--- src/rtl/memory_exerciser.sv ---
// memory_exerciser: bus initiator that writes a fixed word pattern into a
// window of memory, reads it back through a registered-read responder and
// reports pass/fail, the number of mismatching words and the first bad address.
module memory_exerciser #(
    parameter int unsigned base_addr  = 0,
    parameter int unsigned addr_size  = 16,
    parameter int unsigned word_size  = 16,
    parameter int unsigned array_size = 1,
    parameter logic [array_size*word_size-1:0] array_content = '0
) (
    input  logic                 clk,
    input  logic                 reset,
    input  logic                 start,
    output logic [addr_size-1:0] addr,
    output logic [word_size-1:0] data_out,
    input  logic [word_size-1:0] data_in,
    output logic                 write_en,
    output logic                 busy,
    output logic                 done,
    output logic                 pass,
    output logic [addr_size-1:0] err_count,
    output logic [addr_size-1:0] first_err_addr
);

    // Index counter wide enough for 0..array_size-1 (at least one bit).
    localparam int unsigned IDX_W = (array_size > 1) ? $clog2(array_size) : 1;
    localparam logic [IDX_W-1:0]     LAST_IDX = IDX_W'(array_size - 1);
    localparam logic [addr_size-1:0] BASE     = addr_size'(base_addr);

    typedef enum logic [2:0] {
        S_IDLE  = 3'd0,
        S_WRITE = 3'd1,
        S_READ  = 3'd2,
        S_DRAIN = 3'd3,
        S_DONE  = 3'd4
    } state_t;

    state_t state_q, state_d;

    logic [IDX_W-1:0]     idx_q, idx_d;
    logic [addr_size-1:0] addr_q, addr_d;
    logic [word_size-1:0] data_out_q, data_out_d;
    logic                 write_en_q, write_en_d;
    logic                 busy_q, busy_d;
    logic                 done_q, done_d;
    logic                 pass_q, pass_d;
    logic [addr_size-1:0] err_count_q, err_count_d;
    logic [addr_size-1:0] first_err_addr_q, first_err_addr_d;
    // Set once any mismatch has been seen in the current run; independent of
    // err_count so that saturation cannot hide the first-error condition.
    logic                 err_seen_q, err_seen_d;
    // Compare pipeline: the read issued last cycle is checked this cycle.
    logic                 cmp_valid_q, cmp_valid_d;
    logic [IDX_W-1:0]     cmp_idx_q, cmp_idx_d;

    logic                 is_last;
    logic [IDX_W-1:0]     idx_inc;
    logic [word_size-1:0] expected_word;
    logic                 mismatch;

    // Pattern word for an index; a mux loop keeps N=1 free of zero-width indexing.
    function automatic logic [word_size-1:0] word_at(input logic [IDX_W-1:0] idx);
        logic [word_size-1:0] w;
        w = '0;
        for (int unsigned k = 0; k < array_size; k++) begin
            if (idx == IDX_W'(k)) begin
                w = array_content[k*word_size +: word_size];
            end
        end
        return w;
    endfunction

    assign is_last       = (idx_q == LAST_IDX);
    assign idx_inc       = idx_q + IDX_W'(1);
    assign expected_word = word_at(cmp_idx_q);
    assign mismatch      = cmp_valid_q && (data_in != expected_word);

    // State register with synchronous active-low reset.
    always_ff @(posedge clk) begin
        if (!reset) begin
            state_q <= S_IDLE;
        end else begin
            state_q <= state_d;
        end
    end

    // Next-state logic: walk write window, read window, one drain cycle, done.
    always_comb begin
        state_d = state_q;
        case (state_q)
            S_IDLE:  if (start) state_d = S_WRITE;
            S_WRITE: if (is_last) state_d = S_READ;
            S_READ:  if (is_last) state_d = S_DRAIN;
            S_DRAIN: state_d = S_DONE;
            S_DONE:  if (start) state_d = S_WRITE;
            default: state_d = S_IDLE;
        endcase
    end

    // Output/datapath next values; every output is computed one cycle ahead and registered.
    always_comb begin
        idx_d            = idx_q;
        addr_d           = addr_q;
        data_out_d       = data_out_q;
        write_en_d       = 1'b0;
        pass_d           = pass_q;
        err_count_d      = err_count_q;
        first_err_addr_d = first_err_addr_q;
        err_seen_d       = err_seen_q;
        cmp_valid_d      = 1'b0;
        cmp_idx_d        = cmp_idx_q;
        busy_d           = (state_d == S_WRITE) || (state_d == S_READ) || (state_d == S_DRAIN);
        done_d           = (state_d == S_DONE);

        // Read-back check of the word whose address went out last cycle.
        if (mismatch) begin
            if (err_count_q != '1) begin
                err_count_d = err_count_q + addr_size'(1);
            end
            if (!err_seen_q) begin
                err_seen_d       = 1'b1;
                first_err_addr_d = BASE + addr_size'(cmp_idx_q);
            end
        end

        case (state_q)
            S_IDLE, S_DONE: begin
                if (start) begin
                    idx_d            = '0;
                    addr_d           = BASE;
                    data_out_d       = word_at('0);
                    write_en_d       = 1'b1;
                    pass_d           = 1'b0;
                    err_count_d      = '0;
                    first_err_addr_d = '0;
                    err_seen_d       = 1'b0;
                end
            end
            S_WRITE: begin
                if (is_last) begin
                    idx_d      = '0;
                    addr_d     = BASE;
                    data_out_d = '0;
                end else begin
                    idx_d      = idx_inc;
                    addr_d     = BASE + addr_size'(idx_inc);
                    data_out_d = word_at(idx_inc);
                    write_en_d = 1'b1;
                end
            end
            S_READ: begin
                cmp_valid_d = 1'b1;
                cmp_idx_d   = idx_q;
                data_out_d  = '0;
                if (!is_last) begin
                    idx_d  = idx_inc;
                    addr_d = BASE + addr_size'(idx_inc);
                end
            end
            S_DRAIN: begin
                pass_d = !(err_seen_q || mismatch);
            end
            default: begin
            end
        endcase
    end

    // Registered outputs and pipeline state; reset clears everything, even mid-run.
    always_ff @(posedge clk) begin
        if (!reset) begin
            idx_q            <= '0;
            addr_q           <= '0;
            data_out_q       <= '0;
            write_en_q       <= 1'b0;
            busy_q           <= 1'b0;
            done_q           <= 1'b0;
            pass_q           <= 1'b0;
            err_count_q      <= '0;
            first_err_addr_q <= '0;
            err_seen_q       <= 1'b0;
            cmp_valid_q      <= 1'b0;
            cmp_idx_q        <= '0;
        end else begin
            idx_q            <= idx_d;
            addr_q           <= addr_d;
            data_out_q       <= data_out_d;
            write_en_q       <= write_en_d;
            busy_q           <= busy_d;
            done_q           <= done_d;
            pass_q           <= pass_d;
            err_count_q      <= err_count_d;
            first_err_addr_q <= first_err_addr_d;
            err_seen_q       <= err_seen_d;
            cmp_valid_q      <= cmp_valid_d;
            cmp_idx_q        <= cmp_idx_d;
        end
    end

    assign addr           = addr_q;
    assign data_out       = data_out_q;
    assign write_en       = write_en_q;
    assign busy           = busy_q;
    assign done           = done_q;
    assign pass           = pass_q;
    assign err_count      = err_count_q;
    assign first_err_addr = first_err_addr_q;

endmodule

--- config.mk ---
export PLATFORM = ihp-sg13g2
export DESIGN_NAME = memory_exerciser
export DESIGN_NICKNAME = d
export VERILOG_FILES = /design/src/rtl/memory_exerciser.sv
export SDC_FILE = /design/constraint.sdc
export NUM_CORES = 1
export LEC_CHECK = 0
export BUFFER_PORTS_ARGS = -buffer_cell sg13g2_buf_2
export CORE_MARGIN = 20
export CORE_UTILIZATION = 49
export DETAILED_ROUTE_END_ITERATION = 16
export PLACE_DENSITY = 0.82
export SKIP_CTS_REPAIR_TIMING = 1
export SLEW_MARGIN = 15
export SYNTH_ARGS = -nofsm -noshare
export SYNTH_HDL_FRONTEND = slang
export SYNTH_SLANG_ARGS = --single-unit
--- constraint.sdc ---
create_clock -name clk -period 1.92 [get_ports clk]
set_clock_uncertainty 0.1 [all_clocks]
set_input_delay 0.384 -clock clk [delete_from_list [all_inputs] [get_ports clk]]
set_output_delay 0.384 -clock clk [all_outputs]
set_load 0.01 [all_outputs]
======== After elaboration in Yosys (flattened, before gate mapping) ========
Cells that the tools add are included.
cells by class
  reductions and logical operators ........ 16
  mux-type cells .......................... 28
  $add $sub $neg .......................... 2
  equality and inequality tests ........... 11
operators with widths
  operator                                       count
  two-way mux 16 bit                             10
  case mux 16 bit (3 select lines)               1
  case mux 16 bit (2 select lines)               1
  adder 16 x 1 -> 16 bit, second input constant  1
  != test 16 bit, second input constant          1
  nonzero test 16 bit                            1
  == test 3 x 2 -> 1 bit, second input constant  4
  case mux 3 bit (4 select lines)                1
  two-way mux 1 bit                              9
  two-way mux 3 bit                              3
  == test 3 x 1 -> 1 bit, second input constant  2
  == test 3 bit, second input constant           2
  case mux 1 bit (2 select lines)                3
  AND reduction 2 bit                            3
  nonzero test 2 bit                             2
  OR reduction 2 bit                             2
  zero test 3 bit                                1
  logical OR 1 bit                               3
  AND reduction 3 bit                            1
  nonzero test 3 bit                             1
  != test 2 x 1 -> 1 bit, second input constant  1
  != test 2 bit, second input constant           1
  adder 1 bit, second input constant             1
  logical AND 1 bit                              1
  zero test 1 bit                                1
word-level totals
  word-level logic and storage cells ...... 70
  input port bits ......................... 19
  flip-flop bits (word level) ............. 75
  output and inout bits ................... 68

======== Depth between registers and ports, before layout ========
Gate-level depths: netlist (run 1).
  depth after elaboration ................. 6
  gate-level depth with buffers ........... 7

======== Worst setup path after synthesis (run 1) ========
OpenSTA, ideal clock, no wires.
  path kind ............................... input to register
  start ................................... input data_in[2]
  end ..................................... register first_err_addr_q[10], in the netlist first_err_addr[10]
  data required time ...................... 1.704 ns
  arrival ................................. 1.184 ns
  buffers on the path ..................... 1
  cell stages on the path ................. 6
  path slack .............................. 0.520 ns
  path through ............................ nor4_1 -> nand4_1 -> and2_1 -> a21oi_2 -> buf_2 -> and2_1
on the way
  cells in the longest elaborated chain, start to end .. 5
ends and longest elaborated chain
  element                  RTL line  source
  from (decl)              16        input logic [word_size-1:0] data_in,
  nonzero test 16 bit (*)  76        assign mismatch = cmp_valid_q && (data_in != expected_word);
  logical AND 1 bit (*)    76
  two-way mux 16 bit (*)   116       if (mismatch) begin
  two-way mux 16 bit       128       if (start) begin
  two-way mux 16 bit (*)   126       case (state_q)
  to (signal assigned)     192       first_err_addr_q <= first_err_addr_d;
  to (decl)                48        logic [addr_size-1:0] first_err_addr_q, first_err_addr_d;
Mark *: on every way between the ends. The rest lies on a longest branch, timed or not.
A chain may end at the register's enable or synchronous reset.

======== Worst setup path in the final report (run 1) ========
  start ................................... register err_count_q[0], in the netlist err_count[0]
  end ..................................... register err_count_q[14], in the netlist err_count[14]
on the way
  cells in the longest elaborated chain, start to end .. 5
  elaborated cells on any way between the ends .. 6
  those cells by class .................... 1 x add/sub; 1 x eq/ne; 4 x mux
ends and longest elaborated chain
  element                                                   RTL line  source
  from (decl)                                               47        logic [addr_size-1:0] err_count_q, err_count_d;
  from (signal assigned)                                    191       err_count_q <= err_count_d;
  adder 16 x 1 -> 16 bit or != test 16 bit (tied branches)  118, 117
  two-way mux 16 bit (*)                                    117       if (err_count_q != '1) begin
  two-way mux 16 bit (*)                                    116
  two-way mux 16 bit                                        128
  two-way mux 16 bit (*)                                    126
Marked as above.

==> results.py, run 1 <==
metrics = {
    "routing": {
        "ant_nets": 0,
        "drt_first_pass_iters": 4,
        "vias_per_cell": 4.80,
        "drt_iter0_markers": 73,
        "routedWlPerCell_um": 21.1,
        "wirelength_mm": 6.59,
        "vias": 1497,
        "drc": 0,
    },
    "cells_and_area": {
        "final_common_cell": "buf_2",
        "syn_to_final_growth_pct": 25.4,
        "fin_nets": 326,
        "layoutNonFillerInstCount": 312,
        "antenna_cells": 0,
        "drive_gt1_frac": 0.212,
        "nFillCells": 344,
        "final_cell_mix": "buf_2 (55), dfrbpq_1 (41), tiehi (41), tielo (31), and2_1 (21)",
    },
    "timing": {
        "tns_ns": 0,
        "period_minus_slack_ns": 1.50,
        "rsz0062_at_grt": "no",
        "worstMarginPinSlew_ns": 0.246,
        "hold_viol_final": 0,
        "fmaxAchievable_mhz": 666,
        "drv_fanout": 0,
        "setup-violations-final": 0,
        "relSlewSlack": 0.902,
        "setup_ws_ns": 0.418,
        "drv_slew": 0,
        "finalCritPeriodShare": 0.782,
    },
    "worst_setup_path": {
        "endpoint_kind": "flop",
        "critPathLaunch": "err_count[0]",
        "reg2regPathDepth": 5,
        "crit_type": "reg -> reg",
        "r2r-end": "err_count[14]",
        "worstPathMaxFanout": 7,
        "r2r_slack_ns": 0.42,
        "critical_path_arrival_ns": 1.48,
        "cp-endpoint": "err_count[14]",
        "cp.required_ns": 1.90,
        "r2r-start": "err_count[0]",
        "crit_path_start_kind": "flop",
    },
    "logic_synthesis": {
        "ys_seq_area_frac": 0.567,
        "netlist_area_um2": 3540,
        "yosys_warnings": 1,
        "netlist_instances": 202,
        "avgSynthCellArea_um2": 17.5,
        "synth_cell_types": 30,
        "synthFlopType": "dfrbpq_1",
        "ys_ff_latch": 41,
    },
    "pwr": {
        "peakVddDrop_v": 0.00485,
        "p_leak_nw": 160,
        "pwr-share-clk": 0.223,
        "power.switching_mw": 0.292,
        "powerDensity_nw_per_um2": 384,
        "intPower_mw": 1.41,
        "p_sw_frac": 0.171,
        "p_comb_frac": 0.070,
        "seq_power_share": 0.707,
    },
    "floorplanning": {
        "die_h_um": 125,
        "die_w_um": 125,
        "core_area_um2": 6710,
        "start_util": 0.528,
        "rows": 21,
        "pin_count": 87,
        "die_area_um2": 15600,
        "taps": 0,
    },
    "grt": {
        "antenna_found_initial": 0,
        "grt_pass1_wl_mm": 10.1,
        "grt_pass1_vias": 1530,
        "grt-ovfl-total": 0,
        "grt_usage": 0.0592,
        "grt_max_degree": 9,
    },
    "placement": {
        "dp_hpwl_mm": 5.33,
        "dp.cells": 296,
        "io_buffers": 55,
        "gp_congestion": 0.539,
        "dp_slack_ns": 0.271,
    },
    "worst_hold_path": {
        "min_delay_path_depth": 1,
        "hold_path.class": "reg -> reg",
        "hp-start": "first_err_addr[12]",
    },
    "clock_network": {
        "clk-insertion-delay-late_ns": 0.23,
        "cts.sinks": 41,
        "cts_tree": "built",
        "cts_buffer_depth": 2,
        "cts-htree-levels": 3,
        "clock-root-buffer": "buf_4",
        "cts_buffers": 9,
        "clk_pin_slew_worst_paths_ns": 0.05,
    },
    "outcome": {
        "status": "completed",
    },
    "run": {
        "max_cap_viol_count": 0,
    },
}
[worst min path at each step]
stage | endpoint | slack (ns)
after global routing | first_err_addr[0] | 0.18
after floorplan | first_err_addr[0] | 0.18
after global placement | first_err_addr[8] | 0.16
after CTS | first_err_addr[12] | 0.18
after detailed placement | first_err_addr[0] | 0.16
final | first_err_addr[12] | 0.17
[state kept, by name, summed over array words and instances, names as in the netlist]
name / cells
err_count: 16
write_en: 1
state_q: 3
addr: 1
cmp_valid_q: 1
first_err_addr: 16
err_seen_q: 1
busy: 1
pass: 1
[synth_stat cells, types with 2 or more instances]
cell type	count	area, um2
a21oi_1	11	99.8
a221oi_1	3	43.5
and2_1	21	191
and3_1	2	25.4
and4_1	9	131
buf_1	35	254
buf_8	3	70.8
dfrbpq_1	41	2010
inv_1	10	54.4
mux2_1	2	36.3
nand2_1	7	50.8
nand2b_1	2	18.1
nand3_1	5	45.4
nand4_1	11	120
nor2_1	9	65.3
nor2b_1	3	27.2
nor3_1	8	72.6
nor4_1	5	54.4
o21ai_1	3	27.2
xor2_1	2	29.0
[kinds of logic (layout without fill, tap and decap cells)]
family / after synthesis / in the layout / synth area share
XOR/XNOR: 3 / 3 / 0.0123
AO/OA/AOI/OAI: 19 / 19 / 0.0558
AND/OR/NAND/NOR: 86 / 86 / 0.241
buffers and inverters: 49 / 89 / 0.110
flip-flops: 41 / 41 / 0.567
other: 2 / 72 / 0.00410
multiplexers: 2 / 2 / 0.0102
[cell type report]
type	count	area, um2	share of cell area
clock buffer	9	131	0.0294
clock inverter	7	38.1	0.00858
inverter	10	54.4	0.0123
multi-input combinational	110	1130	0.254
sequential	41	2010	0.452
tie	72	523	0.118
timing repair buffer	63	557	0.125
[power by group through the flow]
stage / Clock [mW] / Combinational [mW] / Sequential (mW)
3_5_place_dp: 0 / 0.116 / 1.22
4_1_cts: 0.393 / 0.117 / 1.20
2_1_floorplan: 0 / 0.0845 / 1.22
5_1_grt: 0.425 / 0.139 / 1.21
6_report: 0.380 / 0.119 / 1.21
3_3_place_gp: 0 / 0.114 / 1.22
[metrics by stage]
step | util | power [mW] | area (um2) | hold WS (ns)
floorplan | - | 1.30 | 4050 | 0.181
global placement | 0.637 | 1.33 | 4270 | 0.163
detailed placement | 0.637 | 1.34 | 4270 | 0.165
CTS | 0.662 | 1.71 | 4440 | 0.176
global route | 0.662 | 1.77 | 4440 | 0.181
finish | 0.662 | 1.70 | 4440 | 0.172
[routing by layer]
layer	GRT usage	wire (um)	vias up
Metal1	-	-	840
Metal4	0.00210	89	0
Metal3	0.0923	2900	22
Metal2	0.150	3600	635
Metal5	0	0	-
[critical path: stages (launching register included)]
cell and delay, ns:
dfrbpq_1 0.25, and4_2 0.23, and4_1 0.26, and3_1 0.23
nand3_1 0.10, a221oi_1 0.17
Note: power is estimated with default switching activity, not from simulation.
==> inputs of run 2 (changes only) <==
--- a/config.mk
+++ b/config.mk
@@ -7,9 +7,9 @@
 export LEC_CHECK = 0
 export BUFFER_PORTS_ARGS = -buffer_cell sg13g2_buf_2
 export CORE_MARGIN = 20
-export CORE_UTILIZATION = 49
+export CORE_UTILIZATION = 44
 export DETAILED_ROUTE_END_ITERATION = 16
-export PLACE_DENSITY = 0.82
+export PLACE_DENSITY = 0.78
 export SKIP_CTS_REPAIR_TIMING = 1
 export SLEW_MARGIN = 15
 export SYNTH_ARGS = -nofsm -noshare
==> constraint.sdc (replaced) <==
create_clock -name clk -period 1.32 [get_ports clk]
set_clock_uncertainty 0.1 [all_clocks]
set_input_delay 0.264 -clock clk [delete_from_list [all_inputs] [get_ports clk]]
set_output_delay 0.264 -clock clk [all_outputs]
set_load 0.01 [all_outputs]
==> run 2 against run 1 <==
Against the previous run: final cell count up 4.5%; flip-flop and latch count unchanged; core utilization down 7.2 points; first-iteration DRC count unchanged; worst hold slack worse by 0.047 ns; clock power up 43%; combinational power up 71%; sequential share of layout area down 1.2 points; highest routed layer unchanged; die area up 7.7%; power up 47%; clock-buffer cell count unchanged; critical path depth unchanged.
==> results.py, run 2 (synthesis gave the netlist of run 1 again) <==
metrics = {
    "outcome": {
        "status": "completed",
    },
    "timing": {
        "drv_slew": 0,
        "relSlewSlack": 0.927,
        "drv_fanout": 0,
        "timing.hold.ws_ns": 0.124,
        "worstMarginPinSlew_ns": 0.183,
        "setup_ws_ns": 0.0584,
        "finalCritPeriodShare": 0.956,
        "period_minus_slack_ns": 1.26,
        "fmaxAchievable_mhz": 793,
        "hold_viol_final": 0,
        "tns_ns": 0,
        "setup-violations-final": 0,
    },
    "worst_setup_path": {
        "crit_type": "reg -> reg",
        "crit_cells": 5,
        "cp_top_family": "simple AND/OR/NAND/NOR gates",
        "critical_path_arrival_ns": 1.24,
        "cp_slowest_stage_delay_ns": 0.21,
        "endpoint_kind": "flop",
        "crit_chain": "and4_2, and4_1, and3_2, nand3_1, a221oi_1",
        "cp.required_ns": 1.30,
        "crit_path_start_kind": "flop",
        "path_buf_inv": 0,
        "reg2regPathDepth": 5,
        "slowest_stage": "dfrbpq_2",
        "worstPathMaxFanout": 7,
    },
    "grt": {
        "grt_max_degree": 9,
        "grt_usage": 0.0592,
        "grt_pass1_vias": 1614,
        "antenna_found_initial": 0,
        "grt-ovfl-total": 0,
        "grt_pass1_wl_mm": 10.7,
    },
    "routing": {
        "drc": 0,
        "ant_nets": 0,
        "routedWlPerCell_um": 21.4,
        "vias_per_cell": 4.72,
        "drt_first_pass_iters": 4,
        "drt_iter0_markers": 73,
        "wirelength_mm": 6.97,
        "vias": 1538,
    },
    "floorplanning": {
        "die_w_um": 130,
        "start_util": 0.456,
        "pin_count": 87,
        "rows": 23,
        "taps": 0,
        "core_area_um2": 7760,
        "die_h_um": 130,
        "die_area_um2": 16800,
    },
    "pwr": {
        "peakVddDrop_v": 0.00588,
        "pwr-share-clk": 0.218,
        "p_leak_nw": 213,
        "powerDensity_nw_per_um2": 546,
        "p_sw_frac": 0.169,
        "intPower_mw": 2.08,
        "p_comb_frac": 0.081,
        "seq_power_share": 0.701,
        "power.switching_mw": 0.423,
    },
    "placement": {
        "io_buffers": 55,
        "dp_hpwl_mm": 5.76,
        "gp_congestion": 0.532,
        "dp_slack_ns": -0.113,
    },
    "clock_network": {
        "cts_buffer_depth": 2,
        "clk_pin_slew_worst_paths_ns": 0.04,
        "cts-htree-levels": 3,
        "cts.sinks": 41,
        "clk-insertion-delay-late_ns": 0.23,
        "clock-root-buffer": "buf_4",
        "cts_tree": "built",
        "cts_buffers": 9,
    },
    "worst_hold_path": {
        "min_delay_path_depth": 3,
        "hold_path.class": "in -> reg",
    },
    "cells_and_area": {
        "fin_nets": 340,
        "drive_gt1_frac": 0.233,
        "nFillCells": 446,
        "final_cell_mix": "buf_2 (59), tiehi (41), dfrbpq_1 (38), tielo (31), and2_1 (21)",
        "final_common_cell": "buf_2",
        "antenna_cells": 0,
        "syn_to_final_growth_pct": 29.3,
    },
    "run": {
        "max_cap_viol_count": 0,
    },
}
## run 2: changes by cell type in the layout (fill, tap and decap cells not counted), sizes merged
cell / previous run / this run
buf: 72 / 86
## run 2: final timing paths
check	startpoint	end	slack [ns]
worst min-delay path	reset	pass	0.12
worst max register to register	err_count[2]	err_count[14]	0.06
worst min register to register	first_err_addr[13]	first_err_addr[13]	0.17
worst max-delay path	err_count[2]	err_count[14]	0.06
## run 2: layout make-up
cell class	count	area, um2	share of cell area
Clock buffer	9	131	0.0285
Multi-Input combinational cell	110	1130	0.247
Timing Repair Buffer	77	689	0.151
Tie cell	72	523	0.114
Clock inverter	7	38.1	0.00832
Sequential cell	41	2010	0.440
Inverter	10	54.4	0.0119
## run 2: power by group through the flow
stage / registers, mW / clock network, mW / logic, mW
after floorplan: 1.78 / 0 / 0.123
final: 1.75 / 0.544 / 0.203
after global routing: 1.75 / 0.617 / 0.234
after global placement: 1.77 / 0 / 0.195
after CTS: 1.75 / 0.574 / 0.199
after detailed placement: 1.77 / 0 / 0.198
## run 2: per-layer routing
layer	part of all wire	wire, um	vias to the layer above	track usage
Metal1	-	-	869	-
Metal2	0.58	4060	650	0.164
Metal3	0.40	2790	19	0.0836
Metal4	0.018	126	0	0
Metal5	0	0	-	0
## run 2: worst min-delay path: cells and delay by family
kind | cells | cell delay [ns]
buffers and inverters | 1 | 0.07
AND/OR/NAND/NOR | 1 | 0.04
AO/OA/AOI/OAI | 1 | 0.04
## run 2: stage by stage
step / cell area (um2) / util / std cells / power [mW]
finish: 4580 / 0.590 / 326 / 2.50
global route: 4580 / 0.590 / 326 / 2.60
CTS: 4580 / 0.590 / 326 / 2.52
detailed placement: 4410 / 0.568 / 310 / 1.97
global placement: 4410 / 0.568 / 310 / 1.97
floorplan: 4060 / - / 272 / 1.90
==> inputs of run 3 (changes only) <==
--- a/config.mk
+++ b/config.mk
@@ -5,11 +5,12 @@
 export SDC_FILE = /design/constraint.sdc
 export NUM_CORES = 1
 export LEC_CHECK = 0
+export ABC_AREA = 1
 export BUFFER_PORTS_ARGS = -buffer_cell sg13g2_buf_2
 export CORE_MARGIN = 20
-export CORE_UTILIZATION = 44
+export CORE_UTILIZATION = 45
 export DETAILED_ROUTE_END_ITERATION = 16
-export PLACE_DENSITY = 0.78
+export PLACE_DENSITY = 0.79
 export SKIP_CTS_REPAIR_TIMING = 1
 export SLEW_MARGIN = 15
 export SYNTH_ARGS = -nofsm -noshare
==> run 3 against run 2 <==
Against the previous run: worst hold slack gained 0.013 ns; flip-flop and latch count is the same; sequential power shrank 2%; final cell count grew 8.3%; core utilization grew 0.97 points; sequential share of layout area shrank 1.3 points; area after synthesis grew 4.9%; via count grew 2.1%; maximum frequency grew 6.1%; largest cell class unchanged; highest routed layer unchanged.
==> results.py, run 3 <==
metrics = {
    "outcome": {
        "status": "completed",
    },
    "logic_synthesis": {
        "synthFlopType": "dfrbpq_1",
        "synth_top_area_frac": 0.541,
        "yosys_warnings": 1,
        "netlist_instances": 235,
        "synth.most_common_cell": "dfrbpq_1",
        "avgSynthCellArea_um2": 15.8,
        "netlist_top_cells_count": "dfrbpq_1 (41), inv_1 (37), buf_1 (31), nor2_1 (17), nor3_1 (17)",
        "netlist_area_um2": 3710,
        "synth_area_leaders": "dfrbpq_1 (54%), buf_1 (6.1%), inv_1 (5.4%)",
        "ys_ff_latch": 41,
        "ys_seq_area_frac": 0.541,
        "yosysTopAreaCell": "dfrbpq_1",
        "synth_cell_types": 29,
    },
    "floorplanning": {
        "die_h_um": 131,
        "rows": 23,
        "die_area_um2": 17100,
        "pin_count": 87,
        "core_area_um2": 7850,
        "start_util": 0.473,
        "taps": 0,
        "die_w_um": 131,
    },
    "worst_hold_path": {
        "min_delay_path_depth": 2,
        "hold_path.class": "in -> reg",
    },
    "timing": {
        "setup_ws_ns": 0.131,
        "relSlewSlack": 0.930,
        "setup-violations-final": 0,
        "drv_fanout": 0,
        "worstMarginPinSlew_ns": 0.175,
        "hold_viol_final": 0,
        "fmaxAchievable_mhz": 841,
        "finalCritPeriodShare": 0.901,
        "timing.hold.ws_ns": 0.137,
        "tns_ns": 0,
        "period_minus_slack_ns": 1.19,
        "drv_slew": 0,
        "rsz0062_at_grt": "no",
    },
    "clock_network": {
        "clock-root-buffer": "buf_4",
        "cts_buffers": 9,
        "cts_tree": "built",
        "cts.sinks": 41,
        "cts-htree-levels": 3,
        "cts_buffer_depth": 2,
        "clk_pin_slew_worst_paths_ns": 0.04,
        "clk-insertion-delay-late_ns": 0.22,
    },
    "worst_setup_path": {
        "cp.required_ns": 1.32,
        "crit_chain": "nand2_2, nor2_2, nand2_2, nor2_2, nand2_2, inv_4, nand2_2, buf_4, a21oi_2",
        "crit_type": "reg -> reg",
        "crit_path_start_kind": "flop",
        "critical_path_arrival_ns": 1.19,
        "reg2regPathDepth": 9,
        "worst_path_most_repeated_cell": "nand2_2",
        "worstPathMaxFanout": 8,
        "endpoint_kind": "flop",
        "slowest_stage": "dfrbpq_1",
        "cp_slowest_stage_delay_ns": 0.21,
    },
    "pwr": {
        "p_sw_frac": 0.163,
        "p_leak_nw": 211,
        "intPower_mw": 2.01,
        "p_total_mw": 2.40,
        "peakVddDrop_v": 0.00251,
        "powerDensity_nw_per_um2": 511,
        "power.switching_mw": 0.393,
        "p_comb_frac": 0.060,
        "pwr-share-clk": 0.228,
        "seq_power_share": 0.712,
    },
    "cells_and_area": {
        "final_common_cell": "buf_2",
        "antenna_cells": 0,
        "nFillCells": 440,
        "syn_to_final_growth_pct": 26.7,
        "fin_nets": 367,
        "design_area_um2": 4700,
        "finish.utilization": 0.600,
        "final_cell_mix": "buf_2 (57), inv_1 (44), dfrbpq_1 (41), tiehi (41), tielo (31)",
        "layoutNonFillerInstCount": 353,
        "drive_gt1_frac": 0.283,
    },
    "placement": {
        "io_buffers": 55,
        "dpl-instance-area_um2": 4540,
        "dp_slack_ns": 0.0663,
        "dp.cells": 337,
        "gp_congestion": 0.526,
        "dp_hpwl_mm": 6.03,
    },
    "grt": {
        "antenna_found_initial": 0,
        "grt_pass1_wl_mm": 11.2,
        "grt_usage": 0.0599,
        "grt-ovfl-total": 0,
        "grt_max_degree": 9,
        "grt_pass1_vias": 1723,
    },
    "routing": {
        "ant_nets": 0,
        "vias": 1570,
        "drt_first_pass_iters": 5,
        "drc": 0,
        "wirelength_mm": 7.10,
        "drt_iter0_markers": 76,
        "metal3RoutedLength_mm": 2.70,
        "routedWlPerCell_um": 20.1,
        "top_layer": "Metal4",
        "wl_metal2_mm": 4.33,
        "vias_per_cell": 4.45,
        "route.metal4.wl_um": 68,
    },
    "run": {
        "max_cap_viol_count": 0,
    },
}
run 3: power by group through the flow:
stage                     sequential (mW)  combinational [mW]  clock (mW)
after global routing                 1.71               0.165       0.620
after CTS                            1.71               0.138       0.570
final                                1.71               0.145       0.548
after detailed placement             1.73               0.138           0
after floorplan                      1.73               0.106           0
after global placement               1.73               0.135           0
run 3: logic make-up after synthesis:
logic type | after synthesis | share of synthesized area
other | 2 | 0.00391
xor gates and xnor gates | 8 | 0.0313
and+or+nand+nor | 84 | 0.208
buffers and inverters | 74 | 0.135
AOI/OAI and AO/OA | 26 | 0.0811
DFF | 41 | 0.541
run 3: path summary, 6_finish.rpt:
| kind | end | from | slack, ns |
|---|---|---|---|
| hold / removal | addr[0] | reset | 0.14 |
| setup / recovery | err_count[6] | err_count[2] | 0.13 |
| hold reg to reg | first_err_addr[0] | first_err_addr[0] | 0.18 |
| setup reg to reg | err_count[6] | err_count[2] | 0.13 |
run 3: final cells by class:
class                           count  area, um2  share of cell area
Sequential cell                    41       2010               0.427
Multi-Input combinational cell    118       1190               0.253
Timing Repair Buffer               68        604               0.128
Tie cell                           72        523               0.111
Inverter                           38        212              0.0451
Clock buffer                        9        131              0.0278
Clock inverter                      7       38.1             0.00810
run 3: worst max-delay path, delay by kind of cell, from the launching register on:
kind | cells | cell delay (ns)
simple gates | 6 | 0.52
flops | 1 | 0.21
compound gates | 1 | 0.07
buf+inv | 2 | 0.17
run 3: layer usage:
| metal | up-vias | GRT usage |
|---|---|---|
| Metal1 | 893 | - |
| Metal2 | 658 | 0.170 |
| Metal4 | 0 | 0 |
| Metal3 | 19 | 0.0815 |
| Metal5 | - | 0 |
